[config.mk]
export PLATFORM = asap7
export DESIGN_NAME = gsm_resp_parser
export DESIGN_NICKNAME = d
export VERILOG_FILES = /design/src/rtl/gsm_resp_parser.sv
export SDC_FILE = /design/constraint.sdc
export NUM_CORES = 1
export LEC_CHECK = 0
export BUFFER_PORTS_ARGS = -buffer_cell BUFx2_ASAP7_75t_R
export CORE_ASPECT_RATIO = 0.6
export CORE_MARGIN = 2
export CORE_UTILIZATION = 25
export CORNER = TC
export DETAILED_ROUTE_END_ITERATION = 8
export PLACE_DENSITY = 0.48
export REMOVE_ABC_BUFFERS = 1
export SYNTH_ARGS = -nofsm -noshare
export SYNTH_HDL_FRONTEND = slang
export SYNTH_SLANG_ARGS = --single-unit
[constraint.sdc]
# times in ps, capacitances in fF
create_clock -name clk -period 550 [get_ports clk]
set_input_delay 55 -clock clk [delete_from_list [all_inputs] [get_ports clk]]
set_output_delay 55 -clock clk [all_outputs]
set_load 0.5 [all_outputs]
[src/rtl/gsm_resp_parser.sv]
// gsm_resp_parser: line parser for GSM modem replies on the UART receive path.
// Recognises "OK", "ERROR", "+CMGS: <n>" and the "> " SMS prompt, and runs a
// reply timeout that is started by the command sequencer through i_arm.
// Matching is done incrementally as bytes arrive. Only per-pattern match flags,
// the line length and the running decimal value are kept, so the verdict is
// ready on the terminating byte and no separate evaluation cycle is needed.
module gsm_resp_parser #(
    parameter int MAX_LINE    = 16,
    parameter int TIMEOUT_CYC = 90_000_000
) (
    input  logic       clk,
    input  logic       rst,
    input  logic [7:0] i_rx_data,
    input  logic       i_rx_valid,
    input  logic       i_arm,
    output logic       o_ok_pulse,
    output logic       o_err_pulse,
    output logic       o_prompt_pulse,
    output logic       o_cmgs_pulse,
    output logic [7:0] o_cmgs_ref,
    output logic       o_timeout_pulse,
    output logic       o_waiting,
    output logic       o_ovf_pulse
);

    localparam int          LEN_W    = $clog2(MAX_LINE + 1);
    localparam int          CNT_W    = 27;
    localparam logic [CNT_W-1:0] CNT_LOAD = CNT_W'(TIMEOUT_CYC);
    localparam logic [7:0]  CH_CR    = 8'h0D;
    localparam logic [7:0]  CH_LF    = 8'h0A;
    localparam logic [7:0]  CH_GT    = 8'h3E;
    localparam logic [7:0]  CH_SP    = 8'h20;

    typedef enum logic [1:0] {LINE_START, COLLECT, DISCARD} state_t;

    // Expected character of "OK" at a given line position.
    function automatic logic [7:0] ok_char(input int idx);
        case (idx)
            0:       return 8'h4F;
            1:       return 8'h4B;
            default: return 8'h00;
        endcase
    endfunction

    // Expected character of "ERROR" at a given line position.
    function automatic logic [7:0] err_char(input int idx);
        case (idx)
            0:       return 8'h45;
            1:       return 8'h52;
            2:       return 8'h52;
            3:       return 8'h4F;
            4:       return 8'h52;
            default: return 8'h00;
        endcase
    endfunction

    // Expected character of the "+CMGS: " prefix at a given line position.
    function automatic logic [7:0] cmgs_char(input int idx);
        case (idx)
            0:       return 8'h2B;
            1:       return 8'h43;
            2:       return 8'h4D;
            3:       return 8'h47;
            4:       return 8'h53;
            5:       return 8'h3A;
            6:       return 8'h20;
            default: return 8'h00;
        endcase
    endfunction

    // value*10 + digit, clamped to the 10-bit accumulator range.
    function automatic logic [9:0] acc_digit(input logic [9:0] acc, input logic [3:0] d);
        logic [13:0] t;
        t = {4'd0, acc} * 14'd10 + {10'd0, d};
        if (t > 14'd1023) return 10'd1023;
        return t[9:0];
    endfunction

    // Clamp the accumulated reference into the 8-bit output range.
    function automatic logic [7:0] sat8(input logic [9:0] acc);
        if (acc > 10'd255) return 8'hFF;
        return acc[7:0];
    endfunction

    state_t           r_state;
    logic [LEN_W-1:0] r_len;
    logic             r_ok_m;
    logic             r_err_m;
    logic             r_cmgs_m;
    logic             r_gt0;
    logic [9:0]       r_acc;
    logic [CNT_W-1:0] r_cnt;
    logic             r_waiting;
    logic             r_ok;
    logic             r_err;
    logic             r_prompt;
    logic             r_cmgs;
    logic [7:0]       r_cmgs_ref;
    logic             r_to;
    logic             r_ovf;

    int               w_idx;
    logic             w_is_digit;
    logic             w_ok_m;
    logic             w_err_m;
    logic             w_cmgs_m;
    logic [9:0]       w_acc;

    // Match flags and running decimal value as they would be after storing the current byte.
    always_comb begin
        w_idx      = int'(r_len);
        w_is_digit = (i_rx_data >= 8'h30) && (i_rx_data <= 8'h39);
        w_ok_m     = ((w_idx == 0) || r_ok_m) && (w_idx < 2) && (i_rx_data == ok_char(w_idx));
        w_err_m    = ((w_idx == 0) || r_err_m) && (w_idx < 5) && (i_rx_data == err_char(w_idx));
        if (w_idx < 7) begin
            w_cmgs_m = ((w_idx == 0) || r_cmgs_m) && (i_rx_data == cmgs_char(w_idx));
            w_acc    = 10'd0;
        end else begin
            w_cmgs_m = r_cmgs_m && (w_idx < 10) && w_is_digit;
            w_acc    = acc_digit((w_idx == 7) ? 10'd0 : r_acc, i_rx_data[3:0]);
        end
    end

    // Line FSM, registered result pulses and the armed reply timeout.
    always_ff @(posedge clk or negedge rst) begin
        if (!rst) begin
            r_state    <= LINE_START;
            r_len      <= '0;
            r_ok_m     <= 1'b0;
            r_err_m    <= 1'b0;
            r_cmgs_m   <= 1'b0;
            r_gt0      <= 1'b0;
            r_acc      <= 10'd0;
            r_cnt      <= '0;
            r_waiting  <= 1'b0;
            r_ok       <= 1'b0;
            r_err      <= 1'b0;
            r_prompt   <= 1'b0;
            r_cmgs     <= 1'b0;
            r_cmgs_ref <= 8'd0;
            r_to       <= 1'b0;
            r_ovf      <= 1'b0;
        end else begin
            r_ok     <= 1'b0;
            r_err    <= 1'b0;
            r_prompt <= 1'b0;
            r_cmgs   <= 1'b0;
            r_to     <= 1'b0;
            r_ovf    <= 1'b0;

            // CR is transparent: neither stored nor allowed to move the FSM.
            if (i_rx_valid && (i_rx_data != CH_CR)) begin
                if (i_rx_data == CH_LF) begin
                    if (r_state == COLLECT) begin
                        if (r_ok_m && (w_idx == 2)) begin
                            r_ok <= 1'b1;
                        end else if (r_err_m && (w_idx == 5)) begin
                            r_err <= 1'b1;
                        end else if (r_cmgs_m && (w_idx >= 8) && (w_idx <= 10)) begin
                            r_cmgs     <= 1'b1;
                            r_cmgs_ref <= sat8(r_acc);
                        end
                    end
                    r_state <= LINE_START;
                    r_len   <= '0;
                end else if (r_state != DISCARD) begin
                    if (w_idx == MAX_LINE) begin
                        r_ovf   <= 1'b1;
                        r_state <= DISCARD;
                    end else if ((w_idx == 1) && r_gt0 && (i_rx_data == CH_SP)) begin
                        // The prompt is never followed by LF, so it closes the line itself.
                        r_prompt <= 1'b1;
                        r_len    <= '0;
                        r_state  <= LINE_START;
                    end else begin
                        r_len    <= r_len + 1'b1;
                        r_ok_m   <= w_ok_m;
                        r_err_m  <= w_err_m;
                        r_cmgs_m <= w_cmgs_m;
                        r_acc    <= w_acc;
                        r_gt0    <= (w_idx == 0) ? (i_rx_data == CH_GT) : r_gt0;
                        r_state  <= COLLECT;
                    end
                end
            end

            // A new arm always wins, even against a reply pulse in the same cycle.
            if (i_arm) begin
                r_cnt     <= CNT_LOAD;
                r_waiting <= 1'b1;
            end else if (r_waiting) begin
                if (r_ok || r_err || r_prompt) begin
                    r_waiting <= 1'b0;
                    r_cnt     <= '0;
                end else if (r_cnt == CNT_W'(1)) begin
                    r_to      <= 1'b1;
                    r_waiting <= 1'b0;
                    r_cnt     <= '0;
                end else begin
                    r_cnt <= r_cnt - 1'b1;
                end
            end
        end
    end

    assign o_ok_pulse      = r_ok;
    assign o_err_pulse     = r_err;
    assign o_prompt_pulse  = r_prompt;
    assign o_cmgs_pulse    = r_cmgs;
    assign o_cmgs_ref      = r_cmgs_ref;
    assign o_timeout_pulse = r_to;
    assign o_waiting       = r_waiting;
    assign o_ovf_pulse     = r_ovf;

endmodule

# Yosys cells after proc, flatten, opt, wreduce, memory -nomap -nowiden
# Index checks and enable logic that the tools add are counted.
# totals
out_inout_bits,15
latch_bits,0
n_memories,0
in_bits,12
elab_cells,152
mem_bits_rw,0
regBits,63
romBits,0
# op_classes
bitwise_logic,5
add_sub_neg,3
shift,0
reduce_logical,31
multipliers,1
magnitude_cmp,10
mux,64
eq_ne,22
n_div,0
# op_table
op,n
$mux W27,4
$pmux W7 S7,1
$mux W1,43
$mux W10,4
$logic_not A32 Y1,1
$eq A27 B1 Y1 const B,1
$sub A27 B1 Y27 const B,1
$eq A8 B8 Y1,3
$mux W8,3
$pmux W7 S3,1
$eq A5 B3 Y1 const B,4
$mux W5,4
$eq A8 B6 Y1 const B,2
$eq A5 B2 Y1 const B,3
$logic_and A1 B1 Y1,15
$add A14 B4 Y14,1
$gt A14 B10 Y1 const B,1
$pmux W7 S2,1
$mul A10 B3 Y13 const B,1
$reduce_and A6 Y1,2
$eq A5 B4 Y1 const B,2
$gt A10 B8 Y1 const B,1
$logic_not A5 Y1,2
$lt A5 B3 Y1 const B,2
other kinds (21),33

# Logic depth before layout (Yosys ltp)
# Gate-level depths: netlist of run 1.
# logic_depth
ltp_word,10
mapped_depth,17
mapped_depth_nobuf,12

# Worst setup path after synthesis of run 1
# OpenSTA, ideal clock, no wires.
# synth_path
path_kind,reg2reg
from,register r_len[2]
to,register r_acc[8]
period_less_slack_ps,533.8
setup_slack_ps,16.2
n_path_buf,5
arrival_ps,506.2
t_required_ps,522.4
stages_incl_launch_ff,18
setup_time_ps,27.6
path_cell_list,DFFASRHQNx1 -> BUFx6f -> OR3x1 -> BUFx6f -> OR2x6 -> BUFx12f -> BUFx4f -> AND2x4 -> FAx1 -> INVx1 -> AND4x1 -> AND3x1 -> AND2x2 -> NAND3x1 -> AND4x1 -> OA211x2 -> BUFx6f -> AOI221x1
# synth_between
elab_chain_cells,9
word_cells_on_any_way,17
classes_between,add/sub (1); mul (1); order compare (2); eq/ne (3); mux (5); bitwise (2); reduce/logical (3)
# synth_lines
element,line,source
start: declaration,86,logic [LEN_W-1:0] r_len;
start signal: assignment,176,r_len <= r_len + 1'b1;
$eq A5 B4 Y1,120,"w_acc = acc_digit((w_idx == 7) ? 10'd0 : r_acc, i_rx_data[3:0]);"
$mux W10,120,
$mul A10 B3 Y13,74,"t = {4'd0, acc} * 14'd10 + {10'd0, d};"
$add A14 B4 Y14,74,
$gt A14 B10 Y1,75,if (t > 14'd1023) return 10'd1023;
$mux W1,75,
$mux W1,115,if (w_idx < 7) begin
$mux W10,76,return t[9:0];
$mux W10,115,
end signal: assignment,180,r_acc <= w_acc;
end: declaration,91,logic [9:0] r_acc;
# Several ways; a longest one is shown, not always the timed one. The select of a mux whose other input is x is not followed.
# A chain may end at the register's enable or synchronous reset.

# Final worst setup path of run 1
# layout_path
from,register r_len[4]
to,register r_acc[9]
# The elaborated chain is that of the path after synthesis.

==> impl_metrics.toml, run 1 <==
[place]
dp_hpwl_mm = 1.31
gp_congestion = 0.556
io_buffers = 26

[clock_tree]
cts_tree = "built"
numCtsBuffers = 9
postCtsHoldBufs = 0
cts.sinks = 63
clockBufferDepth = 2
clk_latency_ps = 54
cts_max_level = 3
cts-resized-gates = 0
post-cts-setup-buffer-count = 0
clock-root-buffer = "BUFx8"
clk_pin_slew_ps = 14

[routing]
drc_errors = 0
initialDrtViolationCount = 137
wl_per_cell_microns = 2.42
drt-total-wl_mm = 1.71
ant_nets = 0
first_pass_iters = 4
viasPerCell = 7.57
vias = 5359

[die]
core_area_sq_um = 275
start_util_pct = 25.9
ios = 27
die_h_microns = 17.1
die_w_microns = 25.8
rows = 47
die-area_sq_um = 441

[grt]
grt_usage_pct = 4.68
grt_pass1_wl_mm = 2.62
grt-ovfl-total = 0
grt_start_max_net_pins = 47
grt_pass1_vias = 4778

[cells_and_area]
fillers = 1268
seq_area_sq_um = 23.9
multi_input_area_sq_um = 41.6
final_cell_mix = "DFFASRHQNx1, TIEHIx1, INVx1, AND3x1, AO21x1"
synthToLayoutAreaGrowth_pct = 10.7
drive_gt1_share_pct = 27.4
nets = 626
final_core_util_pct = 28.7
diodes = 0

[setup_path]
timing.rr.start = "r_len[4]"
r2r_setup_slack_ps = 24
cp-start-kind = "flip-flop"
required_ps = 593
cp_top_family = "simple AND/OR/NAND/NOR gates"
crit_slowest_cell = "DFFASRHQNx1"
crit_chain = "NAND2x1 -> OR2x6 -> AND3x1 -> FAx1 -> INVx1 -> AND4x1 -> AND3x1 -> AND2x2 -> AND4x1 -> OA211x2 -> OA211x2 -> AOI221x1"
r2r_cells = 12
cp-end-kind = "flip-flop"
path_class = "reg2reg"
critPathMaxStageDelay_ps = 77
worstPathMaxFanout = 20
r2r_end = "r_acc[9]"
arrival_ps = 568
crit_buf_inv = 1

[status]
status = "complete, no violations"

[synthesis]
yosys-top-cells-area = "DFFASRHQNx1, XNOR2x2, AND3x1"
synthCells = 534
yosysUniqueCellTypes = 42
synth_largest_area_cell = "DFFASRHQNx1"
ys_seq_elements = 63
yosysSeqAreaShare_pct = 33.5
ys.flop_type = "DFFASRHQNx1"
async_flop_share_pct = 100
synth_top_area_share_pct = 33.5
syn_area_sq_um = 71.3
synth.avg_cell_area_sq_um = 0.134
yosysWarnings = 1

[run]
maxCapViolCount = 0

[pwr]
p_leak_nw = 58.7
peakVddDrop_mv = 4.74
p_per_area_nw_per_um2 = 12300
p_total_mw = 0.973

[timing]
worst_slew_pin_slew_ps = 247
hold_ws_ps = 32.1
maxSlewViolCount = 0
maxSlewHeadroom_pct = 22.8
rsz0062_at_grt = "no"
setup_violations = 0
final_hold_viol_count = 0
period_share_pct = 95.6
clock.fmax_ghz = 1.90
fin_worst_skew_ps = 3.15
fin_crit_ps = 526

[hold_path]
hold_path_class = "in2async"
-- logic make-up (layout without fill, tap and decap cells) --
family	after synthesis	count (layout)	synth area share [%]
fa+ha+maj	8	8	1.78
flops	63	63	33.5
xor+xnor	37	37	8.36
buf+inv	94	112	8.20
simple gates	208	208	28.0
other cells	1	63	0.0613
compound gates	123	123	20.1
-- synthesized netlist by cell type (all sizes together), types with 4 or more instances --
| master | number |
|---|---|
| AND2 | 28 |
| AND3 | 38 |
| AND4 | 30 |
| AND5 | 12 |
| AO21 | 35 |
| AO221 | 5 |
| AO32 | 4 |
| AOI21 | 15 |
| AOI221 | 10 |
| BUF | 39 |
| DFFASRHQN | 63 |
| INV | 55 |
| MAJ | 5 |
| NAND2 | 18 |
| NAND3 | 4 |
| NOR2 | 27 |
| OA21 | 23 |
| OA211 | 9 |
| OAI21 | 10 |
| OAI22 | 6 |
| OR2 | 7 |
| OR3 | 28 |
| OR4 | 10 |
| XNOR2 | 27 |
| XOR2 | 10 |
-- per-layer routing --
metal | wire, microns | vias to the layer above | global-route usage [%]
M1 | - | 1980 | -
M2 | 813 | 3051 | 12.4
M3 | 707 | 302 | 7.70
M4 | 163 | 26 | 2.06
M5 | 27 | 0 | 0.646
M6 | 0 | 0 | 0
M7 | 0 | - | 0
-- registers in the layout (all words and copies together) (netlist names), 2 cells and up --
register / cells
o_cmgs_ref: 8
r_cnt: 27
r_len: 5
r_state: 2
r_acc: 10
-- power by group --
part | total [mW] | internal (mW) | switching [mW] | leakage (nW)
clock network | 0.127 | 0.0785 | 0.0486 | 3.07
logic | 0.675 | 0.342 | 0.333 | 44.4
registers | 0.170 | 0.140 | 0.0307 | 11.2
total | 0.973 | 0.560 | 0.412 | 58.7
-- worst max-delay path by stage --
| stage | to | depth (start not counted) | slack [ps] | startpoint |
|---|---|---|---|---|
| floorplan | r_acc[6] | 12 | -10 | r_len[2] |
| global placement | r_acc[7] | 12 | 34 | r_len[4] |
| detailed placement | r_acc[7] | 12 | 25 | r_len[4] |
| CTS | r_acc[7] | 12 | 25 | r_len[4] |
| global route | r_acc[3] | 12 | 0.9 | r_len[4] |
| finish | r_acc[9] | 12 | 24 | r_len[4] |
-- area by class of cell --
class                           count  area share, %
Sequential cell                    63           30.2
Tie cell                           63           3.49
Multi-Input combinational cell    376           52.6
Clock buffer                       14           2.88
Tap cell                           94           3.47
Timing Repair Buffer               43           4.28
Inverter                           55           3.04
-- stage by stage --
stage	std cells	cell area [sq um]	worst slack (ps)	TNS, ps
global placement	694	76.7	34.2	0
floorplan	557	70.6	-10.2	-84.9
CTS	708	79.0	24.7	0
finish	708	79.0	24.3	0
detailed placement	694	76.7	24.7	0
global route	708	79.0	0.904	0
Note: power is estimated with default switching activity, not from simulation.
==> run 2: changes to the inputs <==
GPL_TIMING_DRIVEN = 0   (was unset)
==> run 2 against run 1 <==
Clock skew is 0.50 ps lower. Power is 1.4% lower. First-iteration DRC count is 6.6% lower. Clock-buffer cell count is 2 lower. Register-to-register slack better by 3 ps. Final cell count is 0.56% lower. Non-clock buffer count is 5 lower. Die area stayed put. Combinational power is 4.1% lower. Hold slack worse by 24 ps.
==> impl_metrics.toml, run 2 (synthesized netlist as in run 1, its figures left out) <==
[clock_tree]
cts_tree = "built"
numCtsBuffers = 9
clk_latency_ps = 54
cts.sinks = 63
cts_max_level = 3
clock-root-buffer = "BUFx8"
clockBufferDepth = 2
clk_pin_slew_ps = 15

[routing]
initialDrtViolationCount = 128
viasPerCell = 7.65
dr_wl_m4_microns = 168
dr.max_layer_used = "M5"
vias = 5387
ant_nets = 0
wl_per_cell_microns = 2.41
wl_m2_microns = 801
wl_m3_microns = 693
drc_errors = 0
drt-total-wl_mm = 1.70
first_pass_iters = 4

[setup_path]
critPathMaxStageDelay_ps = 104
crit_chain = "XOR2x2 -> AND3x1 -> FAx1 -> INVx1 -> AND4x1 -> AND3x1 -> AND2x2 -> AND4x1 -> OA211x2 -> OA211x2 -> AOI221x1"
worstPathMaxFanout = 10
path_class = "reg2reg"
cp-end-kind = "flip-flop"
required_ps = 591
arrival_ps = 564
cp-start-kind = "flip-flop"
crit_slowest_cell = "DFFASRHQNx1"

[timing]
maxSlewViolCount = 0
fin_crit_ps = 523
rsz0062_at_grt = "no"
setup_violations = 0
maxSlewHeadroom_pct = 54.4
fin_worst_skew_ps = 2.64
worst_slew_pin_slew_ps = 146
clock.fmax_ghz = 1.91
final_hold_viol_count = 0
hold_ws_ps = 8.21
period_share_pct = 95.1

[cells_and_area]
nets = 621
regMostFlops = "r_cnt"
final_cell_mix = "DFFASRHQNx1, TIEHIx1, INVx1, AND3x1, AO21x1"
synthToLayoutAreaGrowth_pct = 10.8
multi_input_area_sq_um = 41.6
fillers = 1238
seq_area_sq_um = 23.9
diodes = 0
largest_reg_flops = 27
final_cell_area_sq_um = 79.0
drive_gt1_share_pct = 27.2

[pwr]
internal_power_mw = 0.551
switchingPower_mw = 0.408
p_leak_nw = 58.7
pwr-share-clk_pct = 12.6
pwr-share-comb_pct = 67.5
switching_share_pct = 42.5
peakVddDrop_mv = 4.12
power.sequential.fraction_pct = 20.0
p_per_area_nw_per_um2 = 12100

[status]
status = "complete, no violations"

[grt]
grt_pass1_vias = 4746
grt_usage_pct = 4.64
grt-ovfl-total = 0
grt_start_max_net_pins = 64
grt_pass1_wl_mm = 2.60

[die]
ios = 27
die_w_microns = 25.8
start_util_pct = 25.9
die-area_sq_um = 441
core_area_sq_um = 275
rows = 47
die_h_microns = 17.1

[hold_path]
hold_path_class = "in2async"

[place]
io_buffers = 26
dpl_cell_area_sq_um = 75.2
dp_hpwl_mm = 1.23
gp_congestion = 0.576

[run]
maxCapViolCount = 0
## run 2: critical path, delay by kind of cell (launching register included)
family	cells	cell delay, ps
xor gates and xnor gates	1	58
buffers and inverters	1	17
and+or+nand+nor	5	159
DFF	1	104
adders and majority gates	1	60
AOI/OAI and AO/OA	3	106
## run 2: power groups by stage
stage	registers (mW)	clock network (mW)	logic, mW
after floorplan	0.194	0	0.549
after global placement	0.209	0	0.602
after detailed placement	0.209	0	0.604
after CTS	0.192	0.123	0.628
after global routing	0.194	0.128	0.678
final	0.192	0.121	0.647
## run 2: metrics by stage
step	setup WS (ps)	total power, mW	util, %	std cells	TNS (ps)
after floorplan	-10.2	0.744	-	557	-84.9
after CTS	1.40	0.944	28.2	696	0
after global placement	-75.0	0.811	27.3	677	-719
after detailed placement	-80.0	0.814	27.3	677	-757
after global routing	10.0	0.999	28.7	704	0
final	27.0	0.960	28.7	704	0
## run 2: cell type report
cell class              instances  share of cell area [%]
tie cells                      63                    3.49
flip-flops and latches         63                    30.2
repair buffers                 38                    4.39
clock inverters                 3                   0.295
multi-input cells             376                    52.7
clock buffers                  12                    2.40
inverters                      55                    3.04
well taps                      94                    3.47
## run 2: timing repair
item,CTS,global route
gates resized for setup,2,0
hold buffers,0,0
pin swaps,0,3
setup endpoints to repair,10,10
setup buffers,4,6
## run 2: per-layer routing
layer	track usage, %	up-vias
M7	0	-
M6	0	0
M5	0.904	0
M4	1.60	28
M3	7.49	324
M2	12.7	3065
M1	-	1970
## run 2: worst paths after layout
path	end	startpoint	cells past startpoint	slack, ps
worst max-delay path	r_acc[9]	r_acc[3]	11	27
worst min-delay path	r_cnt[3]	rst	1	8
worst max register to register	r_acc[9]	r_acc[3]	11	27
worst min register to register	o_cmgs_ref[1]	o_cmgs_ref[1]	1	58
max in group asynchronous	r_state[1]	rst	3	436
min in group clk	r_ok_m	i_rx_data[2]	2	39
==> run 3: changes to the inputs <==
SETUP_SLACK_MARGIN = 50.0   (was unset)
==> run 3 against run 2 <==
Final cell count increased by 1.4%. Wire length grew 2.3%. First-iteration DRC count rose by 8.6%. Critical endpoint is now r_acc[0]. Largest cell class unchanged. Cell area up 1.1%. Critical path type unchanged. Clock skew increased by 0.056 ps.
==> impl_metrics.toml, run 3 (synthesized netlist as in run 1, its figures left out) <==
[status]
status = "complete, no violations"

[pwr]
p_total_mw = 0.973
peakVddDrop_mv = 4.37
p_leak_nw = 60.0
p_per_area_nw_per_um2 = 12200

[die]
die-area_sq_um = 441
core_area_sq_um = 275
ios = 27
start_util_pct = 25.9
rows = 47
die_h_microns = 17.1
die_w_microns = 25.8

[timing]
setup_violations = 0
maxSlewHeadroom_pct = 53.8
fin_crit_ps = 487
layout_setup_ws_ps = 63.2
final_hold_viol_count = 0
worst_slew_pin_slew_ps = 148
rsz0062_at_grt = "no"
maxSlewViolCount = 0
fin_worst_skew_ps = 2.70
hold_ws_ps = 8.15
finalSetupTns_ps = 0
period_share_pct = 88.5
clock.fmax_ghz = 2.05

[setup_path]
cp-start-kind = "flip-flop"
worstPathMaxFanout = 10
crit_chain = "OR3x2 -> OR2x6 -> AND2x4 -> FAx1 -> INVx1 -> AND4x1 -> AND3x1 -> AND2x2 -> AND4x1 -> OA211x2 -> OA211x2 -> AOI221x1"
r2r_setup_slack_ps = 63
path_class = "reg2reg"
crit_slowest_cell = "DFFASRHQNx1"
r2r_end = "r_acc[0]"
required_ps = 593
critPathMaxStageDelay_ps = 65
cp-end-kind = "flip-flop"
crit_buf_inv = 1
cp_top_family = "simple AND/OR/NAND/NOR gates"
arrival_ps = 530
timing.rr.start = "r_len[2]"
r2r_cells = 12

[hold_path]
hold_path_class = "in2async"

[routing]
first_pass_iters = 4
initialDrtViolationCount = 139
ant_nets = 0
drc_errors = 0
drt-total-wl_mm = 1.73
viasPerCell = 7.71
wl_m2_microns = 825
wl_m3_microns = 715
vias = 5504
dr.max_layer_used = "M5"
dr_wl_m4_microns = 161
wl_per_cell_microns = 2.43

[clock_tree]
clk_latency_ps = 54
cts_tree = "built"
clk_pin_slew_ps = 15
cts_max_level = 3
postCtsHoldBufs = 0
clock-root-buffer = "BUFx8"
cts.sinks = 63
clockBufferDepth = 2
numCtsBuffers = 9

[cells_and_area]
regMostFlops = "r_cnt"
nets = 631
drive_gt1_share_pct = 28.4
synthToLayoutAreaGrowth_pct = 12.0
fin_cells = 714
final_cell_area_sq_um = 79.9
diodes = 0
final_core_util_pct = 29.0
final_cell_mix = "DFFASRHQNx1, TIEHIx1, INVx1, AND3x1, AO21x1"
largest_reg_flops = 27
fillers = 1237

[run]
maxCapViolCount = 0

[place]
dpl_cell_area_sq_um = 75.2
dp_cells = 677
pre_cts_ws_ps = -80.0
dp_hpwl_mm = 1.23
io_buffers = 26
gp_congestion = 0.576

[grt]
grt_pass1_vias = 4804
grt_pass1_wl_mm = 2.64
grt_start_max_net_pins = 64
grt_usage_pct = 4.70
grt-ovfl-total = 0
run 3: cell types whose count changed in the layout (fill, tap and decap cells not counted), sizes merged:
cell / previous run / this run
BUF: 50 / 58
OR2: 7 / 8
OA211: 9 / 10
run 3: worst reg2reg max path: cells and delay by family, from the launching register on:
kind | cells | stage delay (ps)
AOI/OAI and AO/OA | 3 | 95
adders and majority gates | 1 | 59
buffers and inverters | 1 | 17
DFF | 1 | 65
and+or+nand+nor | 7 | 241
run 3: power by group:
group / internal [mW] / total (mW) / switching, mW
clock network: 0.0672 / 0.120 / 0.0532
registers: 0.139 / 0.185 / 0.0453
logic: 0.354 / 0.668 / 0.314
total: 0.560 / 0.973 / 0.413
run 3: area by class of cell:
type                    instances  area, sq um  area share [%]
clock buffers                  12         1.90            2.37
clock inverters                 3        0.233           0.292
inverters                      55         2.41            3.01
multi-input cells             378         41.8            52.4
flip-flops and latches         63         23.9            29.9
well taps                      94         2.74            3.43
tie cells                      63         2.76            3.45
repair buffers                 46         4.11            5.15
run 3: repair_timing:
| action | in CTS | in global routing |
|---|---|---|
| setup endpoints to repair | 10 | 10 |
| setup buffers | 11 | 7 |
| endpoints found under the hold margin | 0 | 0 |
| pin swaps | 4 | 7 |
| resized for setup | 2 | 0 |
| gates cloned | 1 | 1 |
run 3: worst max path at each step:
stage,startpoint,endpoint,slack [ps],cells after the start
floorplan,r_len[2],r_acc[6],-10,12
global placement,r_len[2],r_acc[9],-75,12
detailed placement,r_len[2],r_acc[9],-80,12
CTS,r_len[3],r_acc[9],56,12
global route,r_len[3],r_acc[9],50,12
finish,r_len[2],r_acc[0],63,12
run 3: layer usage:
metal / vias to the layer above / GRT usage (%)
M6: 0 / 0
M1: 1994 / -
M2: 3158 / 12.8
M5: 0 / 0.904
M7: - / 0
M4: 28 / 1.62
M3: 324 / 7.62
